File: src/rtl/ball_motion.sv
// Ball producer for the brick game: serve, stepping, wall/paddle/brick bounces, misses, lives, win/over.
// Optional `SPEEDUP_EN: after 8 paddle bounces in one serve the ball steps on every move_tick.
module ball_motion #(
  parameter int PADDLE_ROW = 15,
  parameter int PADDLE_W   = 4,
  parameter int LIVES      = 3,
  parameter int MISS_TICKS = 4,
  parameter int BALL_DIV   = 2
) (
  input  logic        clock,
  input  logic        reset,
  input  logic        move_tick,
  input  logic        launch,
  input  logic [3:0]  paddle_col,
  input  logic [55:0] Bricks,
  output logic [3:0]  Ball_rowIndex,
  output logic [3:0]  Ball_colIndex,
  output logic [1:0]  Ball_direction,
  output logic [1:0]  lives,
  output logic        game_over,
  output logic        game_win,
  output logic [2:0]  o_dbg_state
);
  typedef enum logic [2:0] {
    S_SERVE = 3'd0, S_MOVE = 3'd1, S_MISS = 3'd2, S_OVER = 3'd3, S_WIN = 3'd4
  } state_t;

  localparam logic [3:0]        REST_ROW   = 4'(PADDLE_ROW - 1);
  localparam logic signed [4:0] PAD_ROW    = 5'(PADDLE_ROW);
  localparam logic [4:0]        PAD_SPAN   = 5'(PADDLE_W - 1);
  localparam logic [1:0]        LIVES_INIT = 2'(LIVES);
  localparam logic [3:0]        MISS_LAST  = 4'(MISS_TICKS - 1);
  localparam logic [2:0]        DIV_N      = 3'(BALL_DIV);

  state_t      r_state, w_state_nxt;
  logic [3:0]  r_row, r_col, w_row_nxt, w_col_nxt;
  logic [1:0]  r_dir, w_dir_nxt, r_lives, w_lives_nxt;
  logic [2:0]  r_div, w_div_nxt;
  logic [3:0]  r_miss, w_miss_nxt;
  logic        r_over, r_win;

  logic signed [4:0] w_col_s, w_row_s, w_nc, w_nr;
  logic [1:0]  w_dir_b;
  logic        w_pad_zone, w_on_pad, w_brick_hit, w_step, w_fast;
  logic [4:0]  w_pad_hi;
  logic [5:0]  w_brick_idx;
  logic [2:0]  w_div_inc;
  logic [3:0]  w_serve_col;

  // Target cell after wall and ceiling reflections; a corner flips both bits.
  always_comb begin
    w_col_s = $signed({1'b0, r_col});
    w_row_s = $signed({1'b0, r_row});
    w_dir_b = r_dir;
    w_nc    = r_dir[0] ? w_col_s - 5'sd1 : w_col_s + 5'sd1;
    if (w_nc < 5'sd0 || w_nc > 5'sd15) begin
      w_dir_b[0] = ~r_dir[0];
      w_nc       = w_dir_b[0] ? w_col_s - 5'sd1 : w_col_s + 5'sd1;
    end
    if (!r_dir[1] && r_row == 4'd0) w_dir_b[1] = 1'b1;
    w_nr = w_dir_b[1] ? w_row_s + 5'sd1 : w_row_s - 5'sd1;
  end

  assign w_pad_zone  = w_dir_b[1] && (w_nr == PAD_ROW);
  assign w_pad_hi    = {1'b0, paddle_col} + PAD_SPAN;
  assign w_on_pad    = (w_nc[3:0] >= paddle_col) && ({1'b0, w_nc[3:0]} <= w_pad_hi);
  assign w_brick_idx = {w_nr[2:0] - 3'd1, w_nc[3:1]};
  assign w_brick_hit = (w_nr >= 5'sd1) && (w_nr <= 5'sd7) && Bricks[w_brick_idx];
  assign w_div_inc   = r_div + 3'd1;
  assign w_step      = move_tick && (w_fast || w_div_inc >= DIV_N);
  assign w_serve_col = (paddle_col == 4'd15) ? 4'd15 : paddle_col + 4'd1;

`ifdef SPEEDUP_EN
  logic [3:0] r_hits, w_hits_nxt;
  assign w_fast = (r_hits >= 4'd8);
`else
  assign w_fast = 1'b0;
`endif

  always_comb begin
    w_state_nxt = r_state;
    w_row_nxt   = r_row;
    w_col_nxt   = r_col;
    w_dir_nxt   = r_dir;
    w_lives_nxt = r_lives;
    w_div_nxt   = r_div;
    w_miss_nxt  = r_miss;
`ifdef SPEEDUP_EN
    w_hits_nxt  = r_hits;
`endif
    case (r_state)
      S_SERVE: begin
        w_row_nxt  = REST_ROW;
        w_col_nxt  = w_serve_col;
        w_dir_nxt  = 2'b00;
        w_miss_nxt = 4'd0;
`ifdef SPEEDUP_EN
        w_hits_nxt = 4'd0;
`endif
        if (launch) begin
          w_state_nxt = S_MOVE;
          w_div_nxt   = 3'd0;
        end
      end
      S_MOVE: begin
        if (Bricks == 56'd0) begin
          w_state_nxt = S_WIN;
        end else if (move_tick && !w_step) begin
          w_div_nxt = w_div_inc;
        end else if (w_step) begin
          w_div_nxt = 3'd0;
          w_col_nxt = w_nc[3:0];
          if (w_pad_zone && w_on_pad) begin
            w_dir_nxt = {1'b0, w_dir_b[0]};
`ifdef SPEEDUP_EN
            if (r_hits != 4'hF) w_hits_nxt = r_hits + 4'd1;
`endif
          end else if (w_pad_zone) begin
            w_row_nxt   = w_nr[3:0];
            w_dir_nxt   = w_dir_b;
            w_miss_nxt  = 4'd0;
            w_state_nxt = S_MISS;
          end else begin
            w_row_nxt = w_nr[3:0];
            w_dir_nxt = w_brick_hit ? {~w_dir_b[1], w_dir_b[0]} : w_dir_b;
          end
        end
      end
      S_MISS: begin
        if (move_tick) begin
          if (r_miss == MISS_LAST) begin
            w_miss_nxt  = 4'd0;
            w_lives_nxt = r_lives - 2'd1;
            w_state_nxt = (r_lives == 2'd1) ? S_OVER : S_SERVE;
          end else begin
            w_miss_nxt = r_miss + 4'd1;
          end
        end
      end
      default: begin
        if (launch) begin
          w_state_nxt = S_SERVE;
          w_lives_nxt = LIVES_INIT;
          w_div_nxt   = 3'd0;
          w_miss_nxt  = 4'd0;
        end
      end
    endcase
  end

  always_ff @(posedge clock or negedge reset) begin
    if (!reset) begin
      r_state <= S_SERVE;
      r_row   <= REST_ROW;
      r_col   <= 4'd7;
      r_dir   <= 2'b00;
      r_lives <= LIVES_INIT;
      r_div   <= 3'd0;
      r_miss  <= 4'd0;
      r_over  <= 1'b0;
      r_win   <= 1'b0;
`ifdef SPEEDUP_EN
      r_hits  <= 4'd0;
`endif
    end else begin
      r_state <= w_state_nxt;
      r_row   <= w_row_nxt;
      r_col   <= w_col_nxt;
      r_dir   <= w_dir_nxt;
      r_lives <= w_lives_nxt;
      r_div   <= w_div_nxt;
      r_miss  <= w_miss_nxt;
      r_over  <= (w_state_nxt == S_OVER);
      r_win   <= (w_state_nxt == S_WIN);
`ifdef SPEEDUP_EN
      r_hits  <= w_hits_nxt;
`endif
    end
  end

  assign Ball_rowIndex  = r_row;
  assign Ball_colIndex  = r_col;
  assign Ball_direction = r_dir;
  assign lives          = r_lives;
  assign game_over      = r_over;
  assign game_win       = r_win;
  assign o_dbg_state    = r_state;
endmodule
File: config.mk
export PLATFORM = asap7
export DESIGN_NAME = ball_motion
export DESIGN_NICKNAME = d
export VERILOG_FILES = /design/src/rtl/ball_motion.sv
export SDC_FILE = /design/constraint.sdc
export NUM_CORES = 1
export LEC_CHECK = 0
export ABC_CLOCK_PERIOD_IN_PS = 704
export BUFFER_PORTS_ARGS = -buffer_cell BUFx2_ASAP7_75t_R
export CELL_PAD_IN_SITES_DETAIL_PLACEMENT = 0
export CELL_PAD_IN_SITES_GLOBAL_PLACEMENT = 1
export CORE_MARGIN = 1.5
export CORE_UTILIZATION = 42
export CORNER = WC
export CTS_CLUSTER_SIZE = 30
export DETAILED_ROUTE_END_ITERATION = 12
export PLACE_DENSITY_LB_ADDON = 0.08
export REMOVE_ABC_BUFFERS = 1
export SLEW_MARGIN = 20
export SYNTH_ARGS = -nofsm -noshare
export SYNTH_HDL_FRONTEND = slang
export SYNTH_SLANG_ARGS = --single-unit
File: constraint.sdc
# times in ps, capacitances in fF
create_clock -name clock -period 704 [get_ports clock]
set_input_delay 70.4 -clock clock [delete_from_list [all_inputs] [get_ports clock]]
set_output_delay 70.4 -clock clock [all_outputs]
set_load 5 [all_outputs]
File: asap7_excerpts/config.mk
# Excerpt of asap7/config.mk
# The design's config.mk overrides what is set with ?=.
export DONT_USE_CELLS          = *x1p*_ASAP7* *xp*_ASAP7*
export DONT_USE_CELLS          += SDF* ICG*
export IO_PLACER_H             ?= M4
export IO_PLACER_V             ?= M5
export MIN_ROUTING_LAYER       ?= M2
export MIN_CLK_ROUTING_LAYER   ?= M4
export MAX_ROUTING_LAYER       ?= M7
File: asap7_excerpts/tech.lef
# Excerpt of asap7/lef/asap7_tech_1x_201209.lef
LAYER M1
  TYPE ROUTING ;
  DIRECTION VERTICAL ;
  PITCH 0.036 ;
  WIDTH 0.018 ;
END M1
LAYER M2
  TYPE ROUTING ;
  DIRECTION HORIZONTAL ;
  WIDTH 0.018 ;
  PITCH 0.045 0.036 ;
END M2
LAYER M3
  TYPE ROUTING ;
  DIRECTION VERTICAL ;
  PITCH 0.036 ;
  WIDTH 0.018 ;
END M3
LAYER M4
  TYPE ROUTING ;
  DIRECTION HORIZONTAL ;
  PITCH 0.048 ;
  WIDTH 0.024 ;
END M4
LAYER M5
  TYPE ROUTING ;
  DIRECTION VERTICAL ;
  PITCH 0.048 ;
  WIDTH 0.024 ;
END M5
LAYER M6
  TYPE ROUTING ;
  DIRECTION HORIZONTAL ;
  PITCH 0.064 ;
  WIDTH 0.032 ;
END M6
LAYER M7
  TYPE ROUTING ;
  DIRECTION VERTICAL ;
  PITCH 0.064 ;
  WIDTH 0.032 ;
  TYPE ROUTING ;
  DIRECTION VERTICAL ;
END M7
# Excerpt of asap7/lef/asap7sc7p5t_28_R_1x_220121a.lef
SITE asap7sc7p5t
  CLASS CORE ;
  SIZE 0.054 BY 0.270 ;
END asap7sc7p5t
File: asap7_excerpts/setRC.tcl
# Excerpt of asap7/setRC.tcl
# kohm/um and fF/um, for estimates until the routed wires are extracted.
set_layer_rc -layer M2 -resistance 4.62311E-02 -capacitance 1.84542E-01
set_layer_rc -layer M3 -resistance 3.63251E-02 -capacitance 1.53955E-01
set_layer_rc -layer M4 -resistance 2.03083E-02 -capacitance 1.89434E-01
set_layer_rc -layer M5 -resistance 1.93005E-02 -capacitance 1.71593E-01
set_layer_rc -layer M6 -resistance 1.18619E-02 -capacitance 1.76146E-01
set_layer_rc -layer M7 -resistance 1.25311E-02 -capacitance 1.47030E-01
set_wire_rc -signal -resistance 3.23151E-02 -capacitance 1.73323E-01
set_wire_rc -clock -resistance 5.13971E-02 -capacitance 1.44549E-01
File: asap7_excerpts/cells.lib
/* Parts of the Liberty data used for synthesis and timing (excerpt, values as in the source). It
   holds, for a selection of cell families, the type with the most instances after synthesis (run
   1). Some cells of the worst setup path after synthesis (run 1) are included. Some of that path's
   arcs have their delay table, with only the index points near the path's slews and loads. Of an
   arc's conditions, only those that set its delay on the path are kept. The other tables are
   samples, cut to their first index points. Units and nominal conditions, the same in each file,
   are given once. Everything else is left out. */
/* asap7/lib/NLDM/asap7sc7p5t_AO_RVT_SS_nldm_211120.lib.gz */
library (asap7sc7p5t_AO_RVT_SS_nldm_211120) {
  delay_model : table_lookup;
  capacitive_load_unit (1,ff);
  leakage_power_unit : "1pW";
  time_unit : "1ps";
  voltage_unit : "1V";
  nom_temperature : 100;
  nom_voltage : 0.63;
  operating_conditions (PVT_0P63V_100C) {
    process : 1;
    temperature : 100;
    voltage : 0.63;
  }
  lu_table_template (delay_template_7x7_x1) {
    variable_1 : input_net_transition;
    variable_2 : total_output_net_capacitance;
  }
  power_lut_template (power_template_7x7_x1) {
    variable_1 : input_transition_time;
    variable_2 : total_output_net_capacitance;
  }
  cell (AO21x1_ASAP7_75t_R) {
    area : 0.08748;
    leakage_power () {
      value : 1595.57;
    }
    pin (Y) {
      direction : output;
      function : "(A1 * A2) + (B)";
      internal_power () {
        related_pin : "B";
        when : "(!A1 * !A2)";
        rise_power (power_template_7x7_x1) {
          index_1 ("5, 10");
          index_2 ("0.72, 1.44");
          values ( \
            "0.0825674, 0.085276", \
            "0.0801757, 0.0829891" \
          );
        }
      }
    }
    pin (A1) {
      direction : input;
      capacitance : 0.514506;
      rise_capacitance : 0.514506;
      fall_capacitance : 0.50706;
    }
    pin (A2) {
      direction : input;
      capacitance : 0.528252;
      rise_capacitance : 0.528014;
      fall_capacitance : 0.528252;
    }
    pin (B) {
      direction : input;
      capacitance : 0.529141;
      rise_capacitance : 0.525341;
      fall_capacitance : 0.529141;
    }
  }
  cell (AOI21x1_ASAP7_75t_R) {
    area : 0.11664;
    pin (Y) {
      direction : output;
      function : "(!A1 * !B) + (!A2 * !B)";
      timing () {
        related_pin : "B";
        timing_sense : negative_unate;
        timing_type : combinational;
        when : "(A1 * !A2)";
        cell_fall (delay_template_7x7_x1) {
          index_1 ("10, 20, 40");
          index_2 ("2.88, 5.76, 11.52");
          values ( \
            "18.9195, 29.5741, 50.6164", \
            "22.6154, 33.2502, 54.3644", \
            "30.1635, 41.1507, 62.0488" \
          );
        }
      }
    }
    pin (A1) {
      direction : input;
      capacitance : 1.02945;
      rise_capacitance : 1.02081;
      fall_capacitance : 1.02945;
    }
    pin (A2) {
      direction : input;
      capacitance : 0.885352;
      rise_capacitance : 0.885352;
      fall_capacitance : 0.883103;
    }
    pin (B) {
      direction : input;
      capacitance : 1.06635;
      rise_capacitance : 1.06635;
      fall_capacitance : 1.06424;
    }
  }
}
/* asap7/lib/NLDM/asap7sc7p5t_INVBUF_RVT_SS_nldm_220122.lib.gz */
library (asap7sc7p5t_INVBUF_RVT_SS_nldm_211120) {
  lu_table_template (delay_template_7x7_x1) {
    variable_1 : input_net_transition;
    variable_2 : total_output_net_capacitance;
  }
  cell (BUFx3_ASAP7_75t_R) {
    area : 0.08748;
    pin (Y) {
      direction : output;
      function : "A";
      timing () {
        related_pin : "A";
        timing_sense : positive_unate;
        timing_type : combinational;
        cell_fall (delay_template_7x7_x1) {
          index_1 ("40, 80, 160");
          index_2 ("1.44, 2.88, 5.76");
          values ( \
            "37.0392, 40.4033, 46.0787", \
            "47.6339, 51.3206, 57.2445", \
            "61.529, 65.5229, 72.0153" \
          );
        }
      }
    }
    pin (A) {
      direction : input;
      capacitance : 0.587707;
      rise_capacitance : 0.587656;
      fall_capacitance : 0.587707;
    }
  }
  cell (INVx1_ASAP7_75t_R) {
    area : 0.04374;
    leakage_power () {
      value : 707.158;
    }
    pin (Y) {
      direction : output;
      function : "!A";
    }
    pin (A) {
      direction : input;
      capacitance : 0.578766;
      rise_capacitance : 0.578766;
      fall_capacitance : 0.578112;
    }
  }
  cell (INVx2_ASAP7_75t_R) {
    area : 0.05832;
    pin (Y) {
      direction : output;
      function : "!A";
      timing () {
        related_pin : "A";
        timing_sense : negative_unate;
        timing_type : combinational;
        cell_rise (delay_template_7x7_x1) {
          index_1 ("40, 80");
          index_2 ("5.76, 11.52, 23.04");
          values ( \
            "36.1645, 54.5015, 91.3986", \
            "49.1032, 69.9361, 106.631" \
          );
        }
      }
    }
    pin (A) {
      direction : input;
      capacitance : 1.10936;
      rise_capacitance : 1.10936;
      fall_capacitance : 1.10765;
    }
  }
}
/* asap7/lib/NLDM/asap7sc7p5t_SEQ_RVT_SS_nldm_220123.lib */
library (asap7sc7p5t_SEQ_RVT_SS_nldm_220123) {
  lu_table_template (delay_template_7x7) {
    variable_1 : input_net_transition;
    variable_2 : total_output_net_capacitance;
  }
  cell (DFFASRHQNx1_ASAP7_75t_R) {
    area : 0.37908;
    pin (QN) {
      direction : output;
      function : "IQN";
      timing () {
        related_pin : "CLK";
        timing_sense : non_unate;
        timing_type : rising_edge;
        cell_fall (delay_template_7x7) {
          index_1 ("5, 10, 20");
          index_2 ("2.88, 5.76, 11.52");
          values ( \
            "103.894, 124.444, 157.11", \
            "105.75, 126.286, 158.988", \
            "109.433, 129.978, 162.66" \
          );
        }
      }
    }
    pin (CLK) {
      direction : input;
      capacitance : 0.433982;
      rise_capacitance : 0.433982;
      fall_capacitance : 0.433396;
    }
    pin (D) {
      direction : input;
      capacitance : 0.527811;
      rise_capacitance : 0.527811;
      fall_capacitance : 0.521693;
    }
    pin (RESETN) {
      direction : input;
      capacitance : 0.704025;
      rise_capacitance : 0.704025;
      fall_capacitance : 0.701066;
    }
    pin (SETN) {
      direction : input;
      capacitance : 1.02641;
      rise_capacitance : 1.02641;
      fall_capacitance : 1.0259;
    }
    ff (IQN,IQNN) {
      clear : "!SETN";
      clocked_on : "CLK";
      next_state : "!D";
      preset : "!RESETN";
    }
  }
}
/* asap7/lib/NLDM/asap7sc7p5t_SIMPLE_RVT_SS_nldm_211120.lib.gz */
library (asap7sc7p5t_SIMPLE_RVT_SS_nldm_211120) {
  lu_table_template (delay_template_7x7_x1) {
    variable_1 : input_net_transition;
    variable_2 : total_output_net_capacitance;
  }
  power_lut_template (power_template_7x7_x1) {
    variable_1 : input_transition_time;
    variable_2 : total_output_net_capacitance;
  }
  cell (AND2x2_ASAP7_75t_R) {
    area : 0.08748;
    leakage_power () {
      value : 2258.46;
    }
    pin (Y) {
      direction : output;
      function : "(A * B)";
      internal_power () {
        related_pin : "B";
        rise_power (power_template_7x7_x1) {
          index_1 ("5, 10, 20");
          index_2 ("1.44, 2.88, 5.76");
          values ( \
            "0.138848, 0.144898, 0.150271", \
            "0.13715, 0.142799, 0.148319", \
            "0.133599, 0.138831, 0.144043" \
          );
        }
      }
    }
    pin (A) {
      direction : input;
      capacitance : 0.447496;
      rise_capacitance : 0.447496;
      fall_capacitance : 0.437154;
    }
    pin (B) {
      direction : input;
      capacitance : 0.490388;
      rise_capacitance : 0.489888;
      fall_capacitance : 0.490388;
    }
  }
  cell (AND3x2_ASAP7_75t_R) {
    area : 0.10206;
    pin (Y) {
      direction : output;
      function : "(A * B * C)";
      timing () {
        related_pin : "B";
        timing_sense : positive_unate;
        timing_type : combinational;
        cell_rise (delay_template_7x7_x1) {
          index_1 ("10, 20");
          index_2 ("1.44, 2.88");
          values ( \
            "41.8986, 48.5361", \
            "44.3082, 50.9473" \
          );
        }
      }
    }
    pin (A) {
      direction : input;
      capacitance : 0.548068;
      rise_capacitance : 0.547896;
      fall_capacitance : 0.548068;
    }
    pin (B) {
      direction : input;
      capacitance : 0.509482;
      rise_capacitance : 0.509482;
      fall_capacitance : 0.499963;
    }
    pin (C) {
      direction : input;
      capacitance : 0.542222;
      rise_capacitance : 0.542222;
      fall_capacitance : 0.531635;
    }
  }
  cell (NAND2x1_ASAP7_75t_R) {
    area : 0.08748;
    leakage_power () {
      value : 1019.9;
    }
    pin (Y) {
      direction : output;
      function : "(!A) + (!B)";
    }
    pin (A) {
      direction : input;
      capacitance : 0.924899;
      rise_capacitance : 0.924899;
      fall_capacitance : 0.89242;
    }
    pin (B) {
      direction : input;
      capacitance : 0.924444;
      rise_capacitance : 0.924352;
      fall_capacitance : 0.924444;
    }
  }
}
Word level (Yosys, flattened, before mapping). Cells that the tools add are included.

Register bits: 24. Bits in latches: 0. RAM bits: 0. Memory bits (read-only): 0. Input port bits: 64. Output and inout bits: 17. Logic and storage cells: 125. Memories kept: 0.

Add/subtract/negate cells: 10. Multiply operators: 0. Div/mod/pow operators: 0. Magnitude comparators: 8. Eq/ne operators: 16. Shift-type cells: 0. Mux-type cells: 54. Bitwise gates (word level): 4. Reductions and logical operators: 24.

Operators by type and width (count): $mux 4 (18); $logic_not 56->1 (1); $mux 3 (13); $mux 2 (10); $pmux 4 s2 (2); $ne 2x2->1 const B (7); $pmux 4 s3 (1); $reduce_and 4->1 (3); $add 4x1->5 const B (2); $mux 5 (2); $sub 4x1->5 const B (2); $pmux 3 s3 (1); $add 4x1->4 const B (2); $logic_and 1x1->1 (8); $pmux 2 s2 (2); $lt 6x7->1 const B (1); $reduce_and 7->1 (1); $bmux 1 s6 (1); $eq 3x2->1 const B (2); $pmux 3 s2 (1); $reduce_bool 2->1 (3); $add 4x2->5 const B (1); $eq 5x5->1 const B (1); $ge 5x2->1 const B (1); other kinds (24) (30).

Depth between registers and ports, before layout. Gate-level depths: netlist (run 1).

Word-level depth: 15. Mapped depth: 11. Gate-level depth less buffers: 9.

Worst setup path after synthesis (run 1). Ideal clock, no wire load.

Path kind: flip-flop to flip-flop. Start point: reg r_col[3], in the netlist Ball_colIndex[3]. End point: reg r_dir[1], in the netlist Ball_direction[1]. Library setup time: 35.0 ps. Data arrival time: 559.6 ps. Data required time: 669.0 ps. Slack: 109.4 ps. Cell stages (with the launch flop): 11. Path buffers: 1. Clock period less this slack: 594.6 ps. Cell sequence: DFFASRHQNx1 INVx2 OA211x2 AOI21x1 BUFx3 AO21x1 OA211x2 OR3x1 AOI22x1 AO211x2 AND3x2.

Longest elaborated chain between the ends: 15. Elaborated cells between the ends (all ways): 22. Classes of those cells: add/sub (2); order compare (4); mux (12); reduce/logical (4).

RTL lines: start, declared (line 36) `logic [3:0] r_row, r_col, w_row_nxt, w_col_nxt;`; start signal, assigned (line 168) `r_col <= w_col_nxt;`; $add 4x1->5 or $sub 4x1->5 (tied branches) (line 58) `w_nc = w_dir_b[0] ? w_col_s - 5'sd1 : w_col_s + 5'sd1;`; $mux 5 (line 55) `w_nc = r_dir[0] ? w_col_s - 5'sd1 : w_col_s + 5'sd1;`; $lt 5x1->1 or $gt 5x5->1 (tied branches) (line 56) `if (w_nc < 5'sd0 || w_nc > 5'sd15) begin`; $logic_or 1x1->1 (line 56); $mux 4 * (line 56); $bmux 1 s6 (line 68) `assign w_brick_hit = (w_nr >= 5'sd1) && (w_nr <= 5'sd7) && Bricks[w_brick_idx];`; $mux 1 (not written as such) (line 68); $logic_and 1x1->1 (line 68); $mux 2 (line 125) `w_dir_nxt = w_brick_hit ? {~w_dir_b[1], w_dir_b[0]} : w_dir_b;`; $mux 2 (line 118) `end else if (w_pad_zone) begin`; $mux 2 * (line 113) `if (w_pad_zone && w_on_pad) begin`; $mux 2 * (line 110) `end else if (w_step) begin`; $mux 2 * (line 108) `end else if (move_tick && !w_step) begin`; $mux 2 * (line 106) `if (Bricks == 56'd0) begin`; $pmux 2 s2 * (line 91) `case (r_state)`; end signal, assigned (line 169) `r_dir <= w_dir_nxt;`; end, declared (line 37) `logic [1:0] r_dir, w_dir_nxt, r_lives, w_lives_nxt;`.

Every way passes the cells marked *; elsewhere a longest branch is shown, timed or not. The select of a mux whose other input is x is not followed. A chain may end at the register's enable or synchronous reset.

Final worst setup path (run 1).
Start point: reg r_col[0], in the netlist Ball_colIndex[0]. End point: reg r_dir[1], in the netlist Ball_direction[1].

The elaborated chain is that of the path after synthesis.

Use of the excerpt's cells after synthesis (run 1).
Instances and area: AO21x1 (count 35, area 3.062 um2); AND2x2 (count 28, area 2.449 um2); INVx1 (count 26, area 1.137 um2); NAND2x1 (count 25, area 2.187 um2); DFFASRHQNx1 (count 22, area 8.340 um2); AOI21x1 (count 10, area 1.166 um2); BUFx3 (count 3, area 0.262 um2); INVx2 (count 2, area 0.117 um2); AND3x2 (count 1, area 0.102 um2); types not in the excerpt (39) (count 198, area 22.920 um2); all cells (count 350, area 41.743 um2).

Cell delays on the worst setup path before layout (run 1). Ideal clock, no wire load.

Path kind: flip-flop to flip-flop. Launch clock arrival: 0.0 ps.

Arcs: DFFASRHQNx1 (timing arc CLK to QN, edge in and out rise to fall, input slew 0.0 ps, fanout 6, load 4.53 fF, arc delay 113.8 ps); INVx2 (timing arc A to Y, edge in and out fall to rise, input slew 75.5 ps, fanout 6, load 8.01 fF, arc delay 55.7 ps); OA211x2 (timing arc A1 to Y, edge in and out rise to rise, input slew 71.9 ps, fanout 2, load 1.59 fF, arc delay 57.9 ps); AOI21x1 (timing arc B to Y, edge in and out rise to fall, input slew 24.9 ps, fanout 7, load 4.84 fF, arc delay 31.8 ps); BUFx3 (timing arc A to Y, edge in and out fall to fall, input slew 63.2 ps, fanout 10, load 5.00 fF, arc delay 51.0 ps); AO21x1 (timing arc A2 to Y, edge in and out fall to fall, input slew 25.6 ps, fanout 1, load 0.37 fF, arc delay 32.1 ps); OA211x2 (timing arc C to Y, edge in and out fall to fall, input slew 12.3 ps, fanout 1, load 0.51 fF, arc delay 53.6 ps); OR3x1 (timing arc C to Y, edge in and out fall to fall, input slew 19.7 ps, fanout 1, load 0.97 fF, arc delay 48.2 ps); AOI22x1 (timing arc A1 to Y, edge in and out fall to rise, input slew 21.6 ps, fanout 2, load 1.86 fF, arc delay 29.6 ps); AO211x2 (timing arc A1 to Y, edge in and out rise to rise, input slew 43.1 ps, fanout 1, load 0.51 fF, arc delay 47.2 ps); AND3x2 (timing arc B to Y, edge in and out rise to rise, input slew 14.8 ps, fanout 1, load 0.53 fF, arc delay 38.8 ps).

Data arrival time: 559.6 ps. Data required time: 669.0 ps. Slack: 109.4 ps.

==> results of run 1 <==
-- synth_stat cells, types with 4 or more instances --
library cell   n  area [sq um]
AND4x1        12          1.22
AND2x2        28          2.45
OR5x1          6         0.700
BUFx6f         4         0.583
DFFASRHQNx1   22          8.34
AND3x1        22          1.92
OA211x2       13          1.52
OR2x2          5         0.437
AOI21x1       10          1.17
BUFx2         12         0.875
INVx1         26          1.14
AO31x2         4         0.933
OR4x1         11          1.12
AOI22x1        4         0.583
OR3x1         14          1.22
AO21x1        35          3.06
OA21x2        20          2.04
OR4x2          6         0.700
OAI21x1       11          1.28
AO221x1        8          1.17
NOR2x1         9         0.787
NAND2x1       25          2.19
XNOR2x2        4         0.642
-- power groups by stage --
stage | Combinational, mW | Sequential, mW | Clock [mW]
2_1_floorplan | 0.228 | 0.0565 | 0
3_3_place_gp | 0.276 | 0.0548 | 0
3_5_place_dp | 0.277 | 0.0550 | 0
4_1_cts | 0.277 | 0.0542 | 0.0138
5_1_grt | 0.291 | 0.0552 | 0.0144
6_report | 0.277 | 0.0543 | 0.0136
-- through the flow --
stage	worst slack, ps	total power [mW]
final	54.9	0.345
after global routing	36.3	0.360
after CTS	58.1	0.345
after detailed placement	68.2	0.332
after global placement	75.5	0.331
after floorplan	63.4	0.285
-- kinds of logic after synthesis --
family	Yosys count	share of synthesized area [%]
AOI/OAI and AO/OA	120	34.3
buffers and inverters	52	9.01
and+or+nand+nor	151	35.0
DFF	22	20.0
other	1	0.105
xor gates and xnor gates	4	1.54
-- worst register-to-register path: stages (launching register included) --
cell and delay [ps]:
DFFASRHQNx1 161, NOR2x2 49, OA211x2 69, AOI21x1 38, BUFx2 66, AND2x2 55, AND4x1 45, OR5x1 34
AO31x2 36, AO211x2 34, AND3x2 39
-- sequential cells by signal, indices dropped and copies added (netlist names) --
| register | cells |
|---|---|
| Ball_direction | 2 |
| game_win | 1 |
| r_div | 1 |
| game_over | 1 |
| Ball_rowIndex | 4 |
| lives | 2 |
| r_miss | 4 |
| Ball_colIndex | 4 |
| o_dbg_state | 3 |
-- layout make-up --
type	instances	area (sq um)
repair buffers	87	6.34
tie cells	22	0.962
inverters	30	1.49
fillers	580	47.5
well taps	72	2.10
multi-input cells	275	29.6
clock buffers	3	0.219
clock inverters	1	0.0729
flip-flops and latches	22	8.34
-- routing by layer --
layer,part of all wire (%),up-vias,global-route usage [%]
M7,0,-,0
M6,0,0,0
M5,5.0,0,2.35
M4,9.9,45,2.53
M3,46,210,14.6
M2,39,1960,17.5
M1,-,1448,-
-- how the worst max path moves through the flow --
stage                startpoint                end  slack [ps]  cells after the start
3_3_place_gp   Ball_colIndex[0]  Ball_direction[1]          75                     10
6_report       Ball_colIndex[0]  Ball_direction[1]          55                     10
4_1_cts        Ball_colIndex[0]  Ball_direction[1]          58                     10
3_5_place_dp   Ball_colIndex[0]  Ball_direction[1]          68                     10
5_1_grt        Ball_colIndex[0]  Ball_direction[1]          36                     10
2_1_floorplan  Ball_colIndex[0]  Ball_direction[1]          63                      9
==> results.json, run 1 <==
{
  "status": "finished, final reports clean",
  "path_buf_inv": 1,
  "drc_errors": 0,
  "cp_cell_sequence": "NOR2x2 > OA211x2 > AOI21x1 > BUFx2 > AND2x2 > AND4x1 > OR5x1 > AO31x2 > AO211x2 > AND3x2",
  "yosysSeqAreaShare_pct": 20.0,
  "hold_slack_ps": 10.9,
  "swShare_pct": 50.2,
  "grt-ovfl-total": 0,
  "switchingPower_uw": 173,
  "drive_gt1_share_pct": 43.6,
  "start_util_pct": 43.2,
  "die_h_um": 13.0,
  "antennaDiodeCount": 0,
  "dp_hpwl_um": 896,
  "drt_iter0_drc": 97,
  "rrSetupSlack_ps": 55,
  "drv_cap": 0,
  "critPathArrivalTime_ps": 699,
  "rsz0062_at_grt": "false",
  "p_int_uw": 171,
  "io_pins": 81,
  "p_per_area_nw_per_um2": 7010,
  "cp_slowest_stage_delay_ps": 161,
  "route.vias.total": 3663,
  "grt_pass1_wl_um": 1700,
  "wl_m2_um": 416,
  "final_antenna_net_count": 0,
  "required_ps": 754,
  "cellLeakagePower_nw": 515,
  "holdBufCountCts": 0,
  "slowest_stage": "DFFASRHQNx1",
  "wl_per_cell_um": 2.08,
  "final_common_cell": "BUFx2",
  "syn2layout_area_growth_pct": 17.7,
  "synthArstFlopShare_pct": 100,
  "synthFlopType": "DFFASRHQNx1",
  "final_cells": 512,
  "firstDrtPassIters": 4,
  "path_clk_slew_ps": 64,
  "drv_slew": 0,
  "place.port_buffers": 80,
  "cts.sinks": 22,
  "synth_seq_cells": 22,
  "fin_crit_ps": 649,
  "r2r_end": "Ball_direction[1]",
  "path_max_fanout": 14,
  "combPwrFrac_pct": 80.3,
  "wirelength_um": 1070,
  "cts_setup_buffers": 0,
  "via_per_inst": 7.15,
  "cts_tree": "built",
  "die_area_sq_um": 168,
  "routed-wl-m4_um": 106,
  "postPlaceCellArea_sq_um": 48.8,
  "crit_type": "flip-flop to flip-flop",
  "peakVddDrop_mv": 1.80,
  "setup-violations-final": 0,
  "rows": 36,
  "hold_viol": 0,
  "synthCells": 350,
  "synthesis.area_sq_um": 41.7,
  "reg2reg_depth": 10,
  "worstMarginPinSlew_ps": 171,
  "final_core_util_pct": 50.9,
  "ctsHtreeMaxLevel": 1,
  "die_w_um": 13.0,
  "clock_skew_ps": 7.08,
  "holdCritPathClass": "input pin to asynchronous set/reset pin",
  "syn_area_per_cell_sq_um": 0.119,
  "setup.worst_path.end_class": "flip-flop",
  "ys_types": 48,
  "grt_pass1_vias": 3525,
  "fin_crit_sh_pct": 92.2,
  "cts_resized": 0,
  "m3WireLength_um": 490,
  "fmax_mhz": 1540,
  "yosysWarnings": 1,
  "cp_top_family": "simple AND/OR/NAND/NOR gates",
  "dp.cells": 508,
  "postLayoutCellArea_sq_um": 49.1,
  "r2r-start": "Ball_colIndex[0]",
  "routabilityCongestion": 0.555,
  "cts_root_buf": "BUFx2",
  "core_area_sq_um": 96.6,
  "fin_nets": 505,
  "gr-usage-all-layers_pct": 7.56,
  "grt_start_max_net_pins": 23,
  "p_clk_share_pct": 4.0,
  "crit_path_start_kind": "flip-flop",
  "cts_buffer_depth": 2,
  "power_frac_seq_pct": 15.8,
  "insertion_delay_ps": 74,
  "cts_buffers": 3,
  "relSlewSlack_pct": 46.4,
  "layout.cells.most_common_list": "BUFx2, AO21x1, AND2x2, INVx1, NAND2x1",
  "tns_ps": 0
}
(Power assumes the default switching activity.)
==> inputs of run 2 (changes only) <==
- CORE_ASPECT_RATIO: default -> 1.75
- CORE_UTILIZATION: 42 -> 43
- CTS_BUF_LIST: default -> BUFx2_ASAP7_75t_R
- SLEW_MARGIN: 20 -> 40
==> run 2 against run 1 <==
Utilization increased by 3.0 points. Via count up 0.87%. Die area down 0.42%. Routed wire length up 2.5%. Hold slack gained 8.3 ps. Clock skew hardly changed. Power grew 1.8%. Critical path type unchanged.
==> results.json, run 2 (synthesized netlist as in run 1, its figures left out) <==
{
  "status": "finished, final reports clean",
  "insertion_delay_ps": 74,
  "required_ps": 755,
  "wirelength_um": 1090,
  "io_pins": 81,
  "grt_pass1_wl_um": 1720,
  "rows": 47,
  "grt_start_max_net_pins": 23,
  "routabilityCongestion": 0.555,
  "drv_slew": 0,
  "start_util_pct": 44.5,
  "cts_tree": "built",
  "grt-ovfl-total": 0,
  "fin_crit_sh_pct": 96.0,
  "firstDrtPassIters": 3,
  "setup-violations-final": 0,
  "clock_skew_ps": 7.05,
  "via_per_inst": 6.80,
  "setup.worst_path.end_class": "flip-flop",
  "swShare_pct": 50.2,
  "hold_viol": 0,
  "fin_crit_ps": 676,
  "timing.final.ws_setup_ps": 28.5,
  "p_int_uw": 174,
  "reg2reg_depth": 10,
  "cellLeakagePower_nw": 528,
  "drc_errors": 0,
  "peakVddDrop_mv": 1.36,
  "rsz0062_at_grt": "false",
  "p_clk_share_pct": 3.8,
  "path_clk_slew_ps": 62,
  "combPwrFrac_pct": 80.0,
  "relSlewSlack_pct": 46.4,
  "startpoint": "Ball_colIndex[0]",
  "drt_iter0_drc": 96,
  "crit_path_start_kind": "flip-flop",
  "drive_gt1_share_pct": 44.8,
  "cts_root_buf": "BUFx2",
  "route.vias.total": 3695,
  "final_core_util_pct": 53.9,
  "cts_resized": 0,
  "p_total_uw": 351,
  "power_frac_seq_pct": 16.2,
  "layout.cells.most_common_list": "BUFx2, AO21x1, AND2x2, INVx1, NAND2x1",
  "final_antenna_net_count": 0,
  "antennaDiodeCount": 0,
  "grt_pass1_vias": 3567,
  "wl_per_cell_um": 2.01,
  "final_cells": 543,
  "place.port_buffers": 80,
  "crit_type": "flip-flop to flip-flop",
  "dp.cells": 534,
  "dp_hpwl_um": 925,
  "tns_ps": 0,
  "gr-usage-all-layers_pct": 7.79,
  "ctsHtreeMaxLevel": 1,
  "switchingPower_uw": 176,
  "cts_buffer_depth": 2,
  "final_common_cell": "BUFx2",
  "die_w_um": 10.4,
  "die_h_um": 16.0,
  "die_area_sq_um": 167,
  "p_per_area_nw_per_um2": 6940,
  "cts_buffers": 3,
  "cts_setup_buffers": 0,
  "critPathArrivalTime_ps": 727,
  "fin_nets": 514,
  "fmax_mhz": 1480,
  "worstMarginPinSlew_ps": 171,
  "syn2layout_area_growth_pct": 21.2,
  "drv_cap": 0,
  "holdCritPathClass": "input pin to asynchronous set/reset pin",
  "pre_cts_ws_ps": 38.4,
  "cts.sinks": 22,
  "path_max_fanout": 8,
  "n_fill_cell": 544,
  "core_area_sq_um": 93.9,
  "r2r-start": "Ball_colIndex[0]"
}
==> run 2: cell type report <==
cell class	count	area [sq um]	area share (%)
Sequential cell	22	8.34	16.5
Multi-Input combinational cell	275	29.6	58.5
Timing Repair Buffer	96	7.17	14.2
Tap cell	94	2.74	5.42
Inverter	30	1.49	2.94
Clock buffer	3	0.219	0.432
Tie cell	22	0.962	1.90
Clock inverter	1	0.0583	0.115
==> run 2: layer usage <==
layer / vias to the layer above / GRT usage [%] / wire, um
M1: 1466 / - / -
M2: 2029 / 14.3 / 369
M3: 167 / 18.4 / 601
M4: 33 / 1.92 / 77
M5: 0 / 2.55 / 44
M6: 0 / 0 / 0
M7: - / 0 / 0
==> run 2: final timing paths <==
check	endpoint	slack [ps]
hold / removal	Ball_colIndex[1]	19
max in group asynchronous	Ball_rowIndex[1]	565
min in group clock	lives[0]	40
hold reg to reg	lives[1]	82
setup / recovery	Ball_direction[1]	28
setup reg to reg	Ball_direction[1]	28
==> run 2: repair_timing <==
item | 4_1_cts | 5_1_grt
hold buffers | 0 | 3
hold endpoints to repair | 0 | 5
endpoints found under the setup margin | 0 | 0
==> run 2: power groups by stage <==
| stage | combinational (mW) | clock, mW | sequential [mW] |
|---|---|---|---|
| after floorplan | 0.228 | 0 | 0.0565 |
| after global placement | 0.276 | 0 | 0.0573 |
| after detailed placement | 0.280 | 0 | 0.0574 |
| after CTS | 0.281 | 0.0132 | 0.0567 |
| after global routing | 0.294 | 0.0141 | 0.0580 |
| final | 0.281 | 0.0134 | 0.0568 |
==> run 2: per-stage QoR <==
| stage | hold slack [ps] | area (sq um) |
|---|---|---|
| final | 19.1 | 50.6 |
| after global routing | 17.5 | 50.6 |
| after CTS | 13.3 | 50.1 |
| after detailed placement | 83.6 | 49.8 |
| after global placement | 82.7 | 49.6 |
| after floorplan | 27.6 | 40.4 |
==> run 2: critical path, cell delays in order, from the launching register on <==
cell	delay [ps]
DFFASRHQNx1	156
BUFx2	57
OR2x2	39
OA211x2	60
AO21x2	56
AND2x2	51
OA211x2	59
OR3x1	49
AOI22x1	33
AO211x2	49
AND3x2	39
